### config.mk
export PLATFORM = asap7
export DESIGN_NAME = out_port_bcd_seg
export DESIGN_NICKNAME = d
export VERILOG_FILES = /design/src/rtl/out_port_bcd_seg_pkg.sv /design/src/rtl/out_port_bcd_seg_bin_to_bcd_iter.sv /design/src/rtl/out_port_bcd_seg.sv
export SDC_FILE = /design/constraint.sdc
export NUM_CORES = 1
export LEC_CHECK = 0
export BUFFER_PORTS_ARGS = -buffer_cell BUFx2_ASAP7_75t_R
export CORE_MARGIN = 1.2
export CORE_UTILIZATION = 60
export CORNER = TC
export CTS_BUF_LIST = BUFx8_ASAP7_75t_R
export CTS_CLUSTER_DIAMETER = 5
export DETAILED_ROUTE_END_ITERATION = 12
export GPL_ROUTABILITY_DRIVEN = 0
export GPL_TIMING_DRIVEN = 0
export PLACE_DENSITY = 0.83
export SYNTH_ARGS = -nofsm -noshare
export SYNTH_HDL_FRONTEND = slang
export SYNTH_HIERARCHICAL = 1
export SYNTH_MINIMUM_KEEP_SIZE = 0
export SYNTH_SLANG_ARGS = --single-unit
### constraint.sdc
# times in ps, capacitances in fF
create_clock -name clock -period 1181 [get_ports clock]
set_input_delay 59.05 -clock clock [delete_from_list [all_inputs] [get_ports clock]]
set_output_delay 59.05 -clock clock [all_outputs]
set_load 2 [all_outputs]
### src/rtl/out_port_bcd_seg_pkg.sv
// Shared constants for the decimal display port: segment codes, converter states, helpers.
// Active-low segment codes, bit order g..a.
package out_port_bcd_seg_pkg;

    localparam logic [6:0] SEG_0     = 7'b1000000;
    localparam logic [6:0] SEG_1     = 7'b1111001;
    localparam logic [6:0] SEG_2     = 7'b0100100;
    localparam logic [6:0] SEG_3     = 7'b0110000;
    localparam logic [6:0] SEG_4     = 7'b0011001;
    localparam logic [6:0] SEG_5     = 7'b0010010;
    localparam logic [6:0] SEG_6     = 7'b0000010;
    localparam logic [6:0] SEG_7     = 7'b1111000;
    localparam logic [6:0] SEG_8     = 7'b0000000;
    localparam logic [6:0] SEG_9     = 7'b0010000;
    localparam logic [6:0] SEG_BLANK = 7'b1111111;

    localparam logic [0:0] ST_IDLE = 1'b0;
    localparam logic [0:0] ST_CONV = 1'b1;

    function automatic int clog2(input int value);
        int r;
        int x;
        r = 0;
        x = value - 1;
        while (x > 0) begin
            r = r + 1;
            x = x >> 1;
        end
        return (r < 1) ? 1 : r;
    endfunction

    function automatic logic [6:0] seg_decode(input logic [3:0] digit);
        logic [6:0] seg;
        case (digit)
            4'd0:    seg = SEG_0;
            4'd1:    seg = SEG_1;
            4'd2:    seg = SEG_2;
            4'd3:    seg = SEG_3;
            4'd4:    seg = SEG_4;
            4'd5:    seg = SEG_5;
            4'd6:    seg = SEG_6;
            4'd7:    seg = SEG_7;
            4'd8:    seg = SEG_8;
            4'd9:    seg = SEG_9;
            default: seg = SEG_BLANK;
        endcase
        return seg;
    endfunction

endpackage

### src/rtl/out_port_bcd_seg_bin_to_bcd_iter.sv
// Sequential double-dabble converter: one input bit per cycle, BCD truncated to DIGITS digits.
module bin_to_bcd_iter
    import out_port_bcd_seg_pkg::*;
#(
    parameter int DATA_W = 32,
    parameter int DIGITS = 4
) (
    input  logic                  clock,
    input  logic                  reset,
    input  logic                  start,
    input  logic [DATA_W-1:0]     din,
    output logic                  busy,
    output logic                  last,
    output logic [4*DIGITS-1:0]   res_bcd,
    output logic                  res_ovf
);

    localparam int BCD_W = 4 * DIGITS;
    localparam int CNT_W = clog2(DATA_W);
    localparam logic [CNT_W-1:0] CNT_LAST = CNT_W'(DATA_W - 1);

    logic [0:0]        state_q, state_d;
    logic [CNT_W-1:0]  cnt_q, cnt_d;
    logic [DATA_W-1:0] shift_q, shift_d;
    logic [BCD_W-1:0]  bcd_q, bcd_d;
    logic              ovf_acc_q, ovf_acc_d;
    logic [BCD_W-1:0]  adj;

    for (genvar k = 0; k < DIGITS; k++) begin : g_adj
        assign adj[4*k +: 4] = (bcd_q[4*k +: 4] >= 4'd5) ? bcd_q[4*k +: 4] + 4'd3
                                                          : bcd_q[4*k +: 4];
    end

    // res_* is the post-step value; on the last step the top captures it directly.
    assign res_bcd = {adj[BCD_W-2:0], shift_q[DATA_W-1]};
    assign res_ovf = ovf_acc_q | adj[BCD_W-1];
    assign busy    = (state_q == ST_CONV);
    assign last    = busy && (cnt_q == CNT_LAST);

    always_comb begin
        state_d   = state_q;
        cnt_d     = cnt_q;
        shift_d   = shift_q;
        bcd_d     = bcd_q;
        ovf_acc_d = ovf_acc_q;
        if (start) begin
            state_d   = ST_CONV;
            cnt_d     = '0;
            shift_d   = din;
            bcd_d     = '0;
            ovf_acc_d = 1'b0;
        end else if (busy) begin
            cnt_d     = cnt_q + CNT_W'(1);
            shift_d   = {shift_q[DATA_W-2:0], 1'b0};
            bcd_d     = res_bcd;
            ovf_acc_d = res_ovf;
            if (last) begin
                state_d = ST_IDLE;
            end
        end
    end

    always_ff @(posedge clock or posedge reset) begin
        if (reset) begin
            state_q   <= ST_IDLE;
            cnt_q     <= '0;
            shift_q   <= '0;
            bcd_q     <= '0;
            ovf_acc_q <= 1'b0;
        end else begin
            state_q   <= state_d;
            cnt_q     <= cnt_d;
            shift_q   <= shift_d;
            bcd_q     <= bcd_d;
            ovf_acc_q <= ovf_acc_d;
        end
    end

endmodule

### src/rtl/out_port_bcd_seg.sv
// Decimal seven-segment output port with one-deep pending write slot.
// Optional leading-zero blanking via `SEG_LEAD_ZERO_BLANK_EN.
module out_port_bcd_seg
    import out_port_bcd_seg_pkg::*;
#(
    parameter int DATA_W = 32,
    parameter int DIGITS = 4
) (
    input  logic                  clock,
    input  logic                  reset,
    input  logic                  wr_en,
    input  logic [DATA_W-1:0]     data_in,
    output logic [7*DIGITS-1:0]   seg_out,
    output logic                  busy,
    output logic                  done,
    output logic                  ovf
);

    localparam int BCD_W = 4 * DIGITS;

    logic              conv_busy, conv_last, start;
    logic [DATA_W-1:0] start_data;
    logic [BCD_W-1:0]  res_bcd;
    logic              res_ovf;

    logic [BCD_W-1:0]  disp_q, disp_d;
    logic              ovf_q, ovf_d;
    logic              done_q, done_d;
    logic [DATA_W-1:0] pend_q, pend_d;
    logic              pend_vld_q, pend_vld_d;

    // A write on the completion edge beats the pending slot, which is then dropped.
    assign start      = wr_en ? (!conv_busy || conv_last) : (conv_last && pend_vld_q);
    assign start_data = wr_en ? data_in : pend_q;

    bin_to_bcd_iter #(
        .DATA_W (DATA_W),
        .DIGITS (DIGITS)
    ) u_conv (
        .clock   (clock),
        .reset   (reset),
        .start   (start),
        .din     (start_data),
        .busy    (conv_busy),
        .last    (conv_last),
        .res_bcd (res_bcd),
        .res_ovf (res_ovf)
    );

    always_comb begin
        disp_d     = disp_q;
        ovf_d      = ovf_q;
        done_d     = 1'b0;
        pend_d     = pend_q;
        pend_vld_d = pend_vld_q;
        if (conv_last) begin
            disp_d     = res_bcd;
            ovf_d      = res_ovf;
            done_d     = 1'b1;
            pend_vld_d = 1'b0;
        end else if (conv_busy && wr_en) begin
            pend_d     = data_in;
            pend_vld_d = 1'b1;
        end
    end

    always_ff @(posedge clock or posedge reset) begin
        if (reset) begin
            disp_q     <= '0;
            ovf_q      <= 1'b0;
            done_q     <= 1'b0;
            pend_q     <= '0;
            pend_vld_q <= 1'b0;
        end else begin
            disp_q     <= disp_d;
            ovf_q      <= ovf_d;
            done_q     <= done_d;
            pend_q     <= pend_d;
            pend_vld_q <= pend_vld_d;
        end
    end

    assign busy = conv_busy;
    assign done = done_q;
    assign ovf  = ovf_q;

    for (genvar k = 0; k < DIGITS; k++) begin : g_digit
        logic lit;
`ifdef SEG_LEAD_ZERO_BLANK_EN
        if (k == 0) begin : g_units
            assign lit = 1'b1;
        end else begin : g_upper
            assign lit = |disp_q[BCD_W-1:4*k];
        end
`else
        assign lit = 1'b1;
`endif
        assign seg_out[7*k +: 7] = lit ? seg_decode(disp_q[4*k +: 4]) : SEG_BLANK;
    end

endmodule
# Word-level counts from Yosys, hierarchy flattened
# Memories as Yosys holds them, arrays and structs flattened.
# Index checks and enable logic that the tools add are counted.
[op_classes]
div_mod_pow = 0
muxes = 20
n_eq_ne = 1
bitwise = 2
n_lt_le_gt_ge = 4
n_reduce_logical = 8
addsub = 5
mul = 0
shift = 0
[op_table]
columns = ["operator", "n"]
rows = [
  ["32-bit 2-to-1 mux", 3],
  ["16-bit 2-to-1 mux", 2],
  ["4-bit by 2-bit adder with 4-bit output, second input constant", 4],
  ["4-bit by 3-bit >= comparator with 1-bit output, second input constant", 4],
  ["4-bit 2-to-1 mux", 4],
  ["5-bit 2-to-1 mux", 2],
  ["1-bit 2-to-1 mux", 9],
  ["5-bit by 1-bit adder with 5-bit output, second input constant", 1],
  ["5-bit == test, second input constant", 1],
  ["2-bit nonzero test", 2],
  ["1-bit logical AND", 3],
  ["2-bit AND reduction", 1],
  ["1-bit logical NOT", 1],
  ["1-bit logical OR", 1],
  ["1-bit inverter", 1],
  ["1-bit OR", 1],
]
[word_totals]
regBits = 106
input_bits = 35
memories = 4
ram_bits = 0
out_inout_bits = 31
mem_bits_ro = 448
latchBits = 0
wordCells = 54
[memory_table]
columns = ["name", "words", "word_bits", "read_ports", "rd_ports_with_merged_regs", "wr", "line", "text"]
rows = [
  ["(name not given)", 16, 7, 1, 0, 0, "out_port_bcd_seg_pkg.sv:34", "case (digit)"],
  ["(name not given)", 16, 7, 1, 0, 0, "out_port_bcd_seg_pkg.sv:34", ""],
  ["(name not given)", 16, 7, 1, 0, 0, "out_port_bcd_seg_pkg.sv:34", ""],
  ["(name not given)", 16, 7, 1, 0, 0, "out_port_bcd_seg_pkg.sv:34", ""],
]

# Logic depth before layout (Yosys ltp)
# Gate-level depths: netlist of the first run.
[logic_depth]
depth_word = 5
ltp_mapped = 12
ltp_nobuf = 8

# By module
# The synthesis of the first run kept the hierarchy.
[by_module_without_submodules]
columns = ["mod", "area_each_um2", "instances", "cells_per_inst", "seq_area_each_um2"]
rows = [
  ["out_port_bcd_seg", 49.922, 1, 421, 19.333],
  ["bin_to_bcd_iter", 43.930, 1, 305, 20.849],
]

# Worst setup path before layout of the first run
# OpenSTA, ideal clock, no wires.
[synth_timing]
path_type = "reg-to-reg"
from = "register u_conv.state_q (netlist: u_conv/busy)"
to = "register u_conv.shift_q[1]"
required_time_ps = 1172.4
synth_period_minus_slack_ps = 410.2
t_arrival_ps = 401.6
setup_time_ps = 8.6
setup_slack_ps = 770.8
path_stages_with_launch = 13
n_path_buf = 4
path_cell_list = "DFFASRHQNx1 -> OR3x1 -> OR3x1 -> NOR2x1 -> BUFx6f -> BUFx2 -> AO21x1 -> OA21x2 -> INVx1 -> BUFx3 -> BUFx6f -> OA211x2 -> AO21x1"
[synth_via]
elab_chain_len = 4
word_cells_on_any_way = 7
cone_classes = "mux (2); reduce/logical (5)"
[synth_rtl]
columns = ["element", "line", "text"]
rows = [
  ["start, declared", "out_port_bcd_seg_bin_to_bcd_iter.sv:22", "logic [0:0] state_q, state_d;"],
  ["start signal, assigned", "out_port_bcd_seg_bin_to_bcd_iter.sv:71", "state_q <= state_d;"],
  ["1-bit logical AND (*)", "out_port_bcd_seg_bin_to_bcd_iter.sv:38", "assign last = busy && (cnt_q == CNT_LAST);"],
  ["net conv_last", "out_port_bcd_seg.sv:21", "logic conv_busy, conv_last, start;"],
  ["1-bit logical AND / 1-bit logical OR (equally long branches)", "out_port_bcd_seg.sv:33", "assign start = wr_en ? (!conv_busy || conv_last) : (conv_last && pend_vld_q);"],
  ["1-bit 2-to-1 mux (*)", "out_port_bcd_seg.sv:33", ""],
  ["net start", "out_port_bcd_seg.sv:21", ""],
  ["32-bit 2-to-1 mux / 2-bit nonzero test (equally long branches)", "-", ""],
  ["end signal, assigned", "out_port_bcd_seg_bin_to_bcd_iter.sv:73", "shift_q <= shift_d;"],
  ["end, declared", "out_port_bcd_seg_bin_to_bcd_iter.sv:24", "logic [DATA_W-1:0] shift_q, shift_d;"],
]
# Mark *: on every way through the listed nets, which the timed path passes. The rest lies on a longest branch.
# A chain may end at the register's enable or synchronous reset.

# Worst setup path in the final report of the first run
[layout_timing]
from = "register u_conv.state_q (netlist: u_conv/busy)"
to = "register u_conv.shift_q[2]"
# Same word-level chain as after synthesis.

==> results.toml, run 1 <==
[timing]
tns_ps = 0
finalHoldViolCount = 0
slew_violations = 0
max_freq_ghz = 2.21
worstMarginPinSlew_ps = 117
fin_hold_ws_ps = 23.1
skew_ps = 3.19
postLayoutSetupSlackWorst_ps = 729
relSlewSlack_pct = 63.3
rsz0062_at_grt = "false"
period_needed_ps = 452
post-route-period-util_pct = 38.3
setup_viol = 0

[worst_setup_path]
cp_num_buf_inv = 5
cpMaxStageDelayCell = "DFFASRHQNx1"
cpPeakStageDelay_ps = 80
end_kind = "flop"
crit_path_start_kind = "flop"
cp_max_fo = 10
critical-path-top-delay-family = "buffers and inverters"
arrival_ps = 504
critPathRequiredTime_ps = 1233
crit_chain = "OR3x1 -> OR3x1 -> NOR2x1 -> BUFx6f -> BUFx2 -> AO21x1 -> OA21x2 -> INVx1 -> BUFx3 -> BUFx6f -> OA211x2 -> AO21x1"
crit_type = "flop to flop"

[yosys]
ys_async_sr_fraction_pct = 100
synth.avg_cell_area_um2 = 0.129
synth-main-ff-cell = "DFFASRHQNx1"
seq_area_frac_synth_pct = 42.8
ys_warn_count = 33
ys_ff_latch = 106
netlist_area_um2 = 93.9
synthCells = 726
synth.distinct_cells = 30

[final_layout]
layout_common_cells = "INVx1, DFFASRHQNx1, TIEHIx1, BUFx2, NAND2x1"
multi_input_area_um2 = 43.2
areaGrowthSynthToFinish_pct = 16.0
drive_gt1_share_pct = 33.1
regArea_um2 = 40.2
fill_cells = 798
diodes = 0
finalInstanceArea_um2 = 109
num-nets-final = 943
final_common_cell = "INVx1"

[power]
power_frac_clock_pct = 11.4
pwr-share-seq_pct = 32.8
p_int_uw = 392
p_switching_uw = 230
combPwrFrac_pct = 55.8
powerDensity_nw_per_um2 = 5710
p_leak_uw = 0.0739
sw_frac_of_total_pct = 37.0
vdd_ir_drop_max_uv = 1380

[detailed_routing]
wl_m4_um = 169
wl_per_cell_um = 1.73
wl_m3_um = 927
drt-m2-wl_um = 595
drc = 0
drt_iter0_drc = 208
avgViaCountPerCell = 6.75
vias = 6766
ant_nets = 0
routed_wl_mm = 1.74
first_pass_iters = 4

[grt]
grt_max_degree = 33
grt_usage_pct = 9.74
grt_pass1_vias = 6395
grt_pass1_wl_mm = 2.91
overflow = 0

[cts]
cts.repair.resized = 0
clock-sinks = 106
root_buffer = "BUFx8"
cts_buffer_depth = 2
h-tree-depth = 3
cts_setup_buffers = 0
cts.hold.buffers_added = 0
cts_tree = "built"
cts-buffers-inserted = 9
clk_pin_slew_worst_paths_ps = 19
insertion_delay_ps = 56

[die]
core_area_um2 = 151
die_h_um = 14.9
die_x_um = 14.9
io_pins = 66
die_area_um2 = 222
num_rows = 45
initial_core_util_pct = 62.2

[placement]
placed_area_um2 = 106
dp_hpwl_mm = 1.34
dp_worst_setup_slack_ps = 735
io_buffer_count = 65

[run]
max_cap_viol_count = 0

[hold_path]
hold_class = "primary input to asynchronous set/reset pin"

[run_status]
status = "finished, final reports clean"
## metal layers
metal / vias up / part of all wire (%) / GRT usage [%]
M1: 2630 / - / -
M2: 3707 / 34 / 20.5
M3: 391 / 53 / 21.3
M4: 38 / 9.7 / 2.25
M5: 0 / 2.6 / 3.11
M6: 0 / 0 / 0
M7: - / 0 / 0
## power by group through the flow
stage          combinational [µW]  sequential, µW  clock (µW)
2_1_floorplan                 290             203           0
3_3_place_gp                  338             206           0
3_5_place_dp                  346             207           0
4_1_cts                       347             204        71.5
5_1_grt                       363             207        74.7
6_report                      347             204        70.8
## sequential cells by signal, indices dropped and copies added (netlist names), 5 cells and up
register,cells
u_conv/shift_q,32
pend_q,32
u_conv/bcd_q,16
u_conv/cnt_q,5
disp_q,16
## metrics by stage
step,power [µW],std cells,utilization (%)
CTS,623,1003,72.1
detailed placement,553,987,70.5
finish,622,1003,72.1
global placement,543,985,70.1
floorplan,493,830,-
global route,645,1003,72.1
## cell families (layout without fill, tap and decap cells)
kind of cell / Yosys count / after routing / share of synthesized area (%)
compound gates: 214 / 214 / 23.9
other cells: 2 / 106 / 0.0932
xor+xnor: 7 / 7 / 1.20
buf+inv: 176 / 259 / 11.0
flops: 106 / 106 / 42.8
simple gates: 221 / 221 / 21.0
## layout make-up
class,count,share of cell area (%)
Tie cell,106,4.26
Tap cell,90,2.41
Multi-Input combinational cell,442,39.7
Buffer,54,4.54
Sequential cell,106,36.9
Inverter,122,4.98
Timing Repair Buffer,67,4.94
Clock inverter,4,0.268
Clock buffer,12,1.93
## synthesized netlist by cell type (2+ instances only)
| master | count | area [µm²] |
|---|---|---|
| OAI21x1 | 7 | 0.816 |
| BUFx6f | 9 | 1.31 |
| XOR2x2 | 3 | 0.481 |
| XNOR2x2 | 4 | 0.642 |
| AOI21x1 | 6 | 0.700 |
| DFFASRHQNx1 | 106 | 40.2 |
| AND4x1 | 4 | 0.408 |
| BUFx2 | 31 | 2.26 |
| AO22x2 | 4 | 0.583 |
| NAND2x2 | 2 | 0.292 |
| BUFx4f | 5 | 0.583 |
| OR4x1 | 4 | 0.408 |
| NOR2x2 | 2 | 0.292 |
| INVx3 | 2 | 0.146 |
| BUFx3 | 9 | 0.787 |
| NAND2x1 | 95 | 8.31 |
| NOR2x1 | 22 | 1.92 |
| INVx1 | 120 | 5.25 |
| TIEHIx1 | 2 | 0.0875 |
| AO221x1 | 4 | 0.583 |
| AO21x1 | 53 | 4.64 |
| AO32x1 | 3 | 0.350 |
| AND2x2 | 14 | 1.22 |
| AO22x1 | 8 | 1.05 |
| OA21x2 | 93 | 9.49 |
| OA211x2 | 36 | 4.20 |
| OR2x2 | 3 | 0.262 |
| AND3x1 | 16 | 1.40 |
| OR3x1 | 58 | 5.07 |
## worst paths after layout
| check | from | endpoint | slack (ps) | cells past startpoint |
|---|---|---|---|---|
| setup / recovery | u_conv/busy | u_conv/shift_q[2] | 729 | 12 |
| hold reg to reg | pend_vld_q | pend_vld_q | 58 | 1 |
| min in group clock | data_in[13] | u_conv/shift_q[13] | 44 | 3 |
| hold / removal | reset | done | 23 | 2 |
| setup reg to reg | u_conv/busy | u_conv/shift_q[2] | 729 | 12 |
| max in group asynchronous | reset | u_conv/shift_q[25] | 1068 | 3 |
(Power assumes the default switching activity.)
==> run 2, diff against run 1 <==
clock period = 434 ps   (was 1181 ps; I/O delays follow)
==> results.toml, run 2 (synthesized netlist as in run 1, its figures left out) <==
[final_layout]
layout_common_cells = "INVx1, DFFASRHQNx1, TIEHIx1, BUFx2, NAND2x1"
num-nets-final = 945
multi_input_area_um2 = 43.2
reg_top3 = "pend_q x32, u_conv/shift_q x32"
regArea_um2 = 40.2
areaGrowthSynthToFinish_pct = 16.1
drive_gt1_share_pct = 33.2
fin_cells = 1005
final_common_cell = "INVx1"
fill_cells = 798
finalInstanceArea_um2 = 109
diodes = 0

[cts]
clk_pin_slew_worst_paths_ps = 20
clock-sinks = 106
cts_buffer_depth = 2
root_buffer = "BUFx8"
h-tree-depth = 3
cts.repair.resized = 0
cts_tree = "built"
insertion_delay_ps = 57
cts-buffers-inserted = 9

[grt]
grt_pass1_vias = 6409
grt_max_degree = 33
grt_pass1_wl_mm = 2.92
grt_usage_pct = 9.74
overflow = 0

[detailed_routing]
vias = 6793
drt-m2-wl_um = 590
ant_nets = 0
routed_wl_mm = 1.74
drc = 0
drt_iter0_drc = 227
wl_per_cell_um = 1.73
first_pass_iters = 4
wl_m3_um = 917
wl_m4_um = 181
avgViaCountPerCell = 6.76

[placement]
place_inst = 987
io_buffer_count = 65
dp_worst_setup_slack_ps = -11.6
dp_hpwl_mm = 1.34
placed_area_um2 = 106

[timing]
setup_viol = 0
post-route-period-util_pct = 93.3
postLayoutSetupSlackWorst_ps = 29.1
skew_ps = 3.06
relSlewSlack_pct = 64.6
worstMarginPinSlew_ps = 113
slew_violations = 0
rsz0062_at_grt = "false"
fin_hold_ws_ps = 3.27
finalHoldViolCount = 0
max_freq_ghz = 2.47
period_needed_ps = 405

[worst_setup_path]
critPathRequiredTime_ps = 486
cp_max_fo = 18
end_kind = "flop"
crit_type = "flop to flop"
arrival_ps = 457
crit_path_start_kind = "flop"

[power]
vdd_ir_drop_max_uv = 3770
powerDensity_nw_per_um2 = 15600
p_leak_uw = 0.0741

[die]
num_rows = 45
die_x_um = 14.9
die_area_um2 = 222
die_h_um = 14.9
initial_core_util_pct = 62.2
io_pins = 66
core_area_um2 = 151

[run]
max_cap_viol_count = 0

[hold_path]
hold_class = "primary input to asynchronous set/reset pin"

[run_status]
status = "finished, final reports clean"
run 2: final cells by class:
type / instances / share of cell area [%]
Multi-Input combinational cell: 442 / 39.7
Tie cell: 106 / 4.25
Clock buffer: 12 / 1.93
Buffer: 53 / 4.47
Sequential cell: 106 / 36.9
Tap cell: 90 / 2.41
Timing Repair Buffer: 70 / 5.16
Inverter: 122 / 4.98
Clock inverter: 4 / 0.268
run 2: worst paths after layout:
kind,to,slack [ps],startpoint,depth (start not counted)
setup / recovery,u_conv/shift_q[2],29,u_conv/cnt_q[1],11
hold / removal,disp_q[15],3,reset,3
setup reg to reg,u_conv/shift_q[2],29,u_conv/cnt_q[1],11
hold reg to reg,pend_vld_q,59,pend_vld_q,1
max in group asynchronous,u_conv/shift_q[27],341,reset,4
min in group clock,u_conv/shift_q[13],7,data_in[13],3
run 2: report_power, final:
part	internal (µW)	switching, µW	total [µW]
sequential	468	85.6	553
clock	97.2	95.8	193
combinational	503	446	949
total	1070	628	1700
run 2: timing repair:
item	CTS	global route
setup endpoints to repair	11	10
setup buffers	2	0
hold buffers	1	0
hold endpoints to repair	43	0
run 2: metrics by stage:
| stage | TNS, ps | power [µW] | utilization, % |
|---|---|---|---|
| 2_1_floorplan | 0 | 1340 | - |
| 3_3_place_gp | -16.9 | 1480 | 70.1 |
| 3_5_place_dp | -23.0 | 1500 | 70.5 |
| 4_1_cts | 0 | 1700 | 72.3 |
| 5_1_grt | 0 | 1760 | 72.2 |
| 6_report | 0 | 1700 | 72.2 |
run 2: worst max-delay path, stage by stage, from the launching register on:
cell         delay, ps
DFFASRHQNx1         71
OR3x1               46
OR3x1               46
NOR2x1              21
BUFx6f              28
AO21x1              23
OA21x2              27
INVx1               17
BUFx3               28
BUFx6f              23
OA211x2             36
AO21x1              23
run 2: layer usage:
layer	share of wire, %	vias up	GRT usage (%)
M3	53	430	21.3
M4	10	38	2.25
M2	34	3691	20.6
M7	0	-	0
M1	-	2634	-
M6	0	0	0
M5	2.7	0	3.11
==> run 3, diff against run 2 <==
CORE_MARGIN = 1   (was 1.2)
==> results.toml, run 3 (synthesized netlist as in run 1, its figures left out) <==
[run_status]
status = "finished, final reports clean"

[worst_setup_path]
critPathRequiredTime_ps = 486
arrival_ps = 446
crit_type = "flop to flop"
cp_max_fo = 18
crit_path_start_kind = "flop"
end_kind = "flop"

[timing]
max_freq_ghz = 2.54
post-route-period-util_pct = 90.8
worstMarginPinSlew_ps = 97.5
slew_violations = 0
fin_hold_ws_ps = 3.25
relSlewSlack_pct = 69.5
period_needed_ps = 394
rsz0062_at_grt = "false"
skew_ps = 3.44
setup_viol = 0
finalHoldViolCount = 0

[cts]
h-tree-depth = 3
cts.repair.resized = 0
insertion_delay_ps = 55
cts_tree = "built"
clk_pin_slew_worst_paths_ps = 19
clock-sinks = 106
cts_buffer_depth = 2
cts-buffers-inserted = 9
root_buffer = "BUFx8"

[detailed_routing]
ant_nets = 0
drt_iter0_drc = 281
wl_per_cell_um = 1.67
vias = 6645
avgViaCountPerCell = 6.58
routed_wl_mm = 1.68
first_pass_iters = 4
drc = 0

[placement]
dp_hpwl_mm = 1.29
place_inst = 990
io_buffer_count = 65
placed_area_um2 = 107

[die]
num_rows = 46
die_x_um = 14.5
initial_core_util_pct = 60.6
die_h_um = 14.5
die_area_um2 = 210
io_pins = 66
core_area_um2 = 155

[final_layout]
finalInstanceArea_um2 = 109
diodes = 0
fin_util_pct = 70.5
layout_common_cells = "INVx1, DFFASRHQNx1, TIEHIx1, BUFx2, NAND2x1"
final_common_cell = "INVx1"
reg_top3 = "pend_q x32, u_conv/shift_q x32"
num-nets-final = 948
areaGrowthSynthToFinish_pct = 16.4
drive_gt1_share_pct = 33.1
fin_cells = 1010

[power]
vdd_ir_drop_max_uv = 4040
total_power_uw = 1680
powerDensity_nw_per_um2 = 15400
p_leak_uw = 0.0742

[grt]
overflow = 0
grt_pass1_wl_mm = 2.83
grt_usage_pct = 10.1
grt_pass1_vias = 6259
grt_max_degree = 32

[run]
max_cap_viol_count = 0

[hold_path]
hold_class = "primary input to asynchronous set/reset pin"
==> run 3: changes by cell type in the layout (fill, tap and decap cells not counted), sizes merged <==
cell / previous run / this run
BUF: 135 / 136
INV: 126 / 128
==> run 3: timing repair <==
item | CTS | global route
hold buffers | 2 | 0
setup buffers | 3 | 0
hold endpoints to repair | 36 | 0
endpoints found under the setup margin | 10 | 2
==> run 3: critical path, cell delays in order, from the launching register on <==
cell and delay, ps:
DFFASRHQNx1 64, OR3x1 44, OR3x1 47, NOR2x1 21, BUFx6f 28, AO21x1 23, OA21x2 27, INVx1 17
BUFx3 28, BUFx6f 23, OA211x2 36, AO21x1 23
==> run 3: per-layer routing <==
metal  global-route usage (%)  up-vias  routed length (µm)  share of wire (%)
M1                          -     2640                   -                  -
M2                       21.9     3579                 593                 35
M3                       22.0      396                 885                 53
M4                       2.24       30                 169                 10
M5                       2.66        0                  35                2.1
M6                          0        0                   0                  0
M7                          0        -                   0                  0
==> run 3: power breakdown <==
part	switching, µW	internal (µW)
clock	97.0	83.8
combinational	444	505
sequential	83.7	467
total	625	1060
==> run 3: layout make-up <==
cell class / count / area [µm²]
clock buffer: 10 / 1.75
inverter: 122 / 5.42
clock inverter: 6 / 0.423
buffer: 53 / 4.87
multi-input combinational: 442 / 43.2
tap: 92 / 2.68
sequential: 106 / 40.2
timing repair buffer: 73 / 6.02
tie: 106 / 4.64
fill: 797 / 45.7
==> run 3: path summary, 6_finish.rpt <==
kind | startpoint | endpoint | slack [ps] | depth (start not counted)
worst max-delay path | u_conv/busy | u_conv/shift_q[2] | 40 | 11
worst min-delay path | reset | done | 3 | 3
worst max register to register | u_conv/busy | u_conv/shift_q[2] | 40 | 11
worst min register to register | pend_vld_q | pend_vld_q | 59 | 1
max in group asynchronous | reset | u_conv/shift_q[28] | 313 | 6
min in group clock | data_in[13] | u_conv/shift_q[13] | 8 | 3
==> run 3: metrics by stage <==
step	TNS, ps	worst slack, ps
6_report	0	39.9
5_1_grt	0	25.4
4_1_cts	0	9.37
3_5_place_dp	-22.9	-11.2
3_3_place_gp	-16.7	-8.65
2_1_floorplan	0	23.8
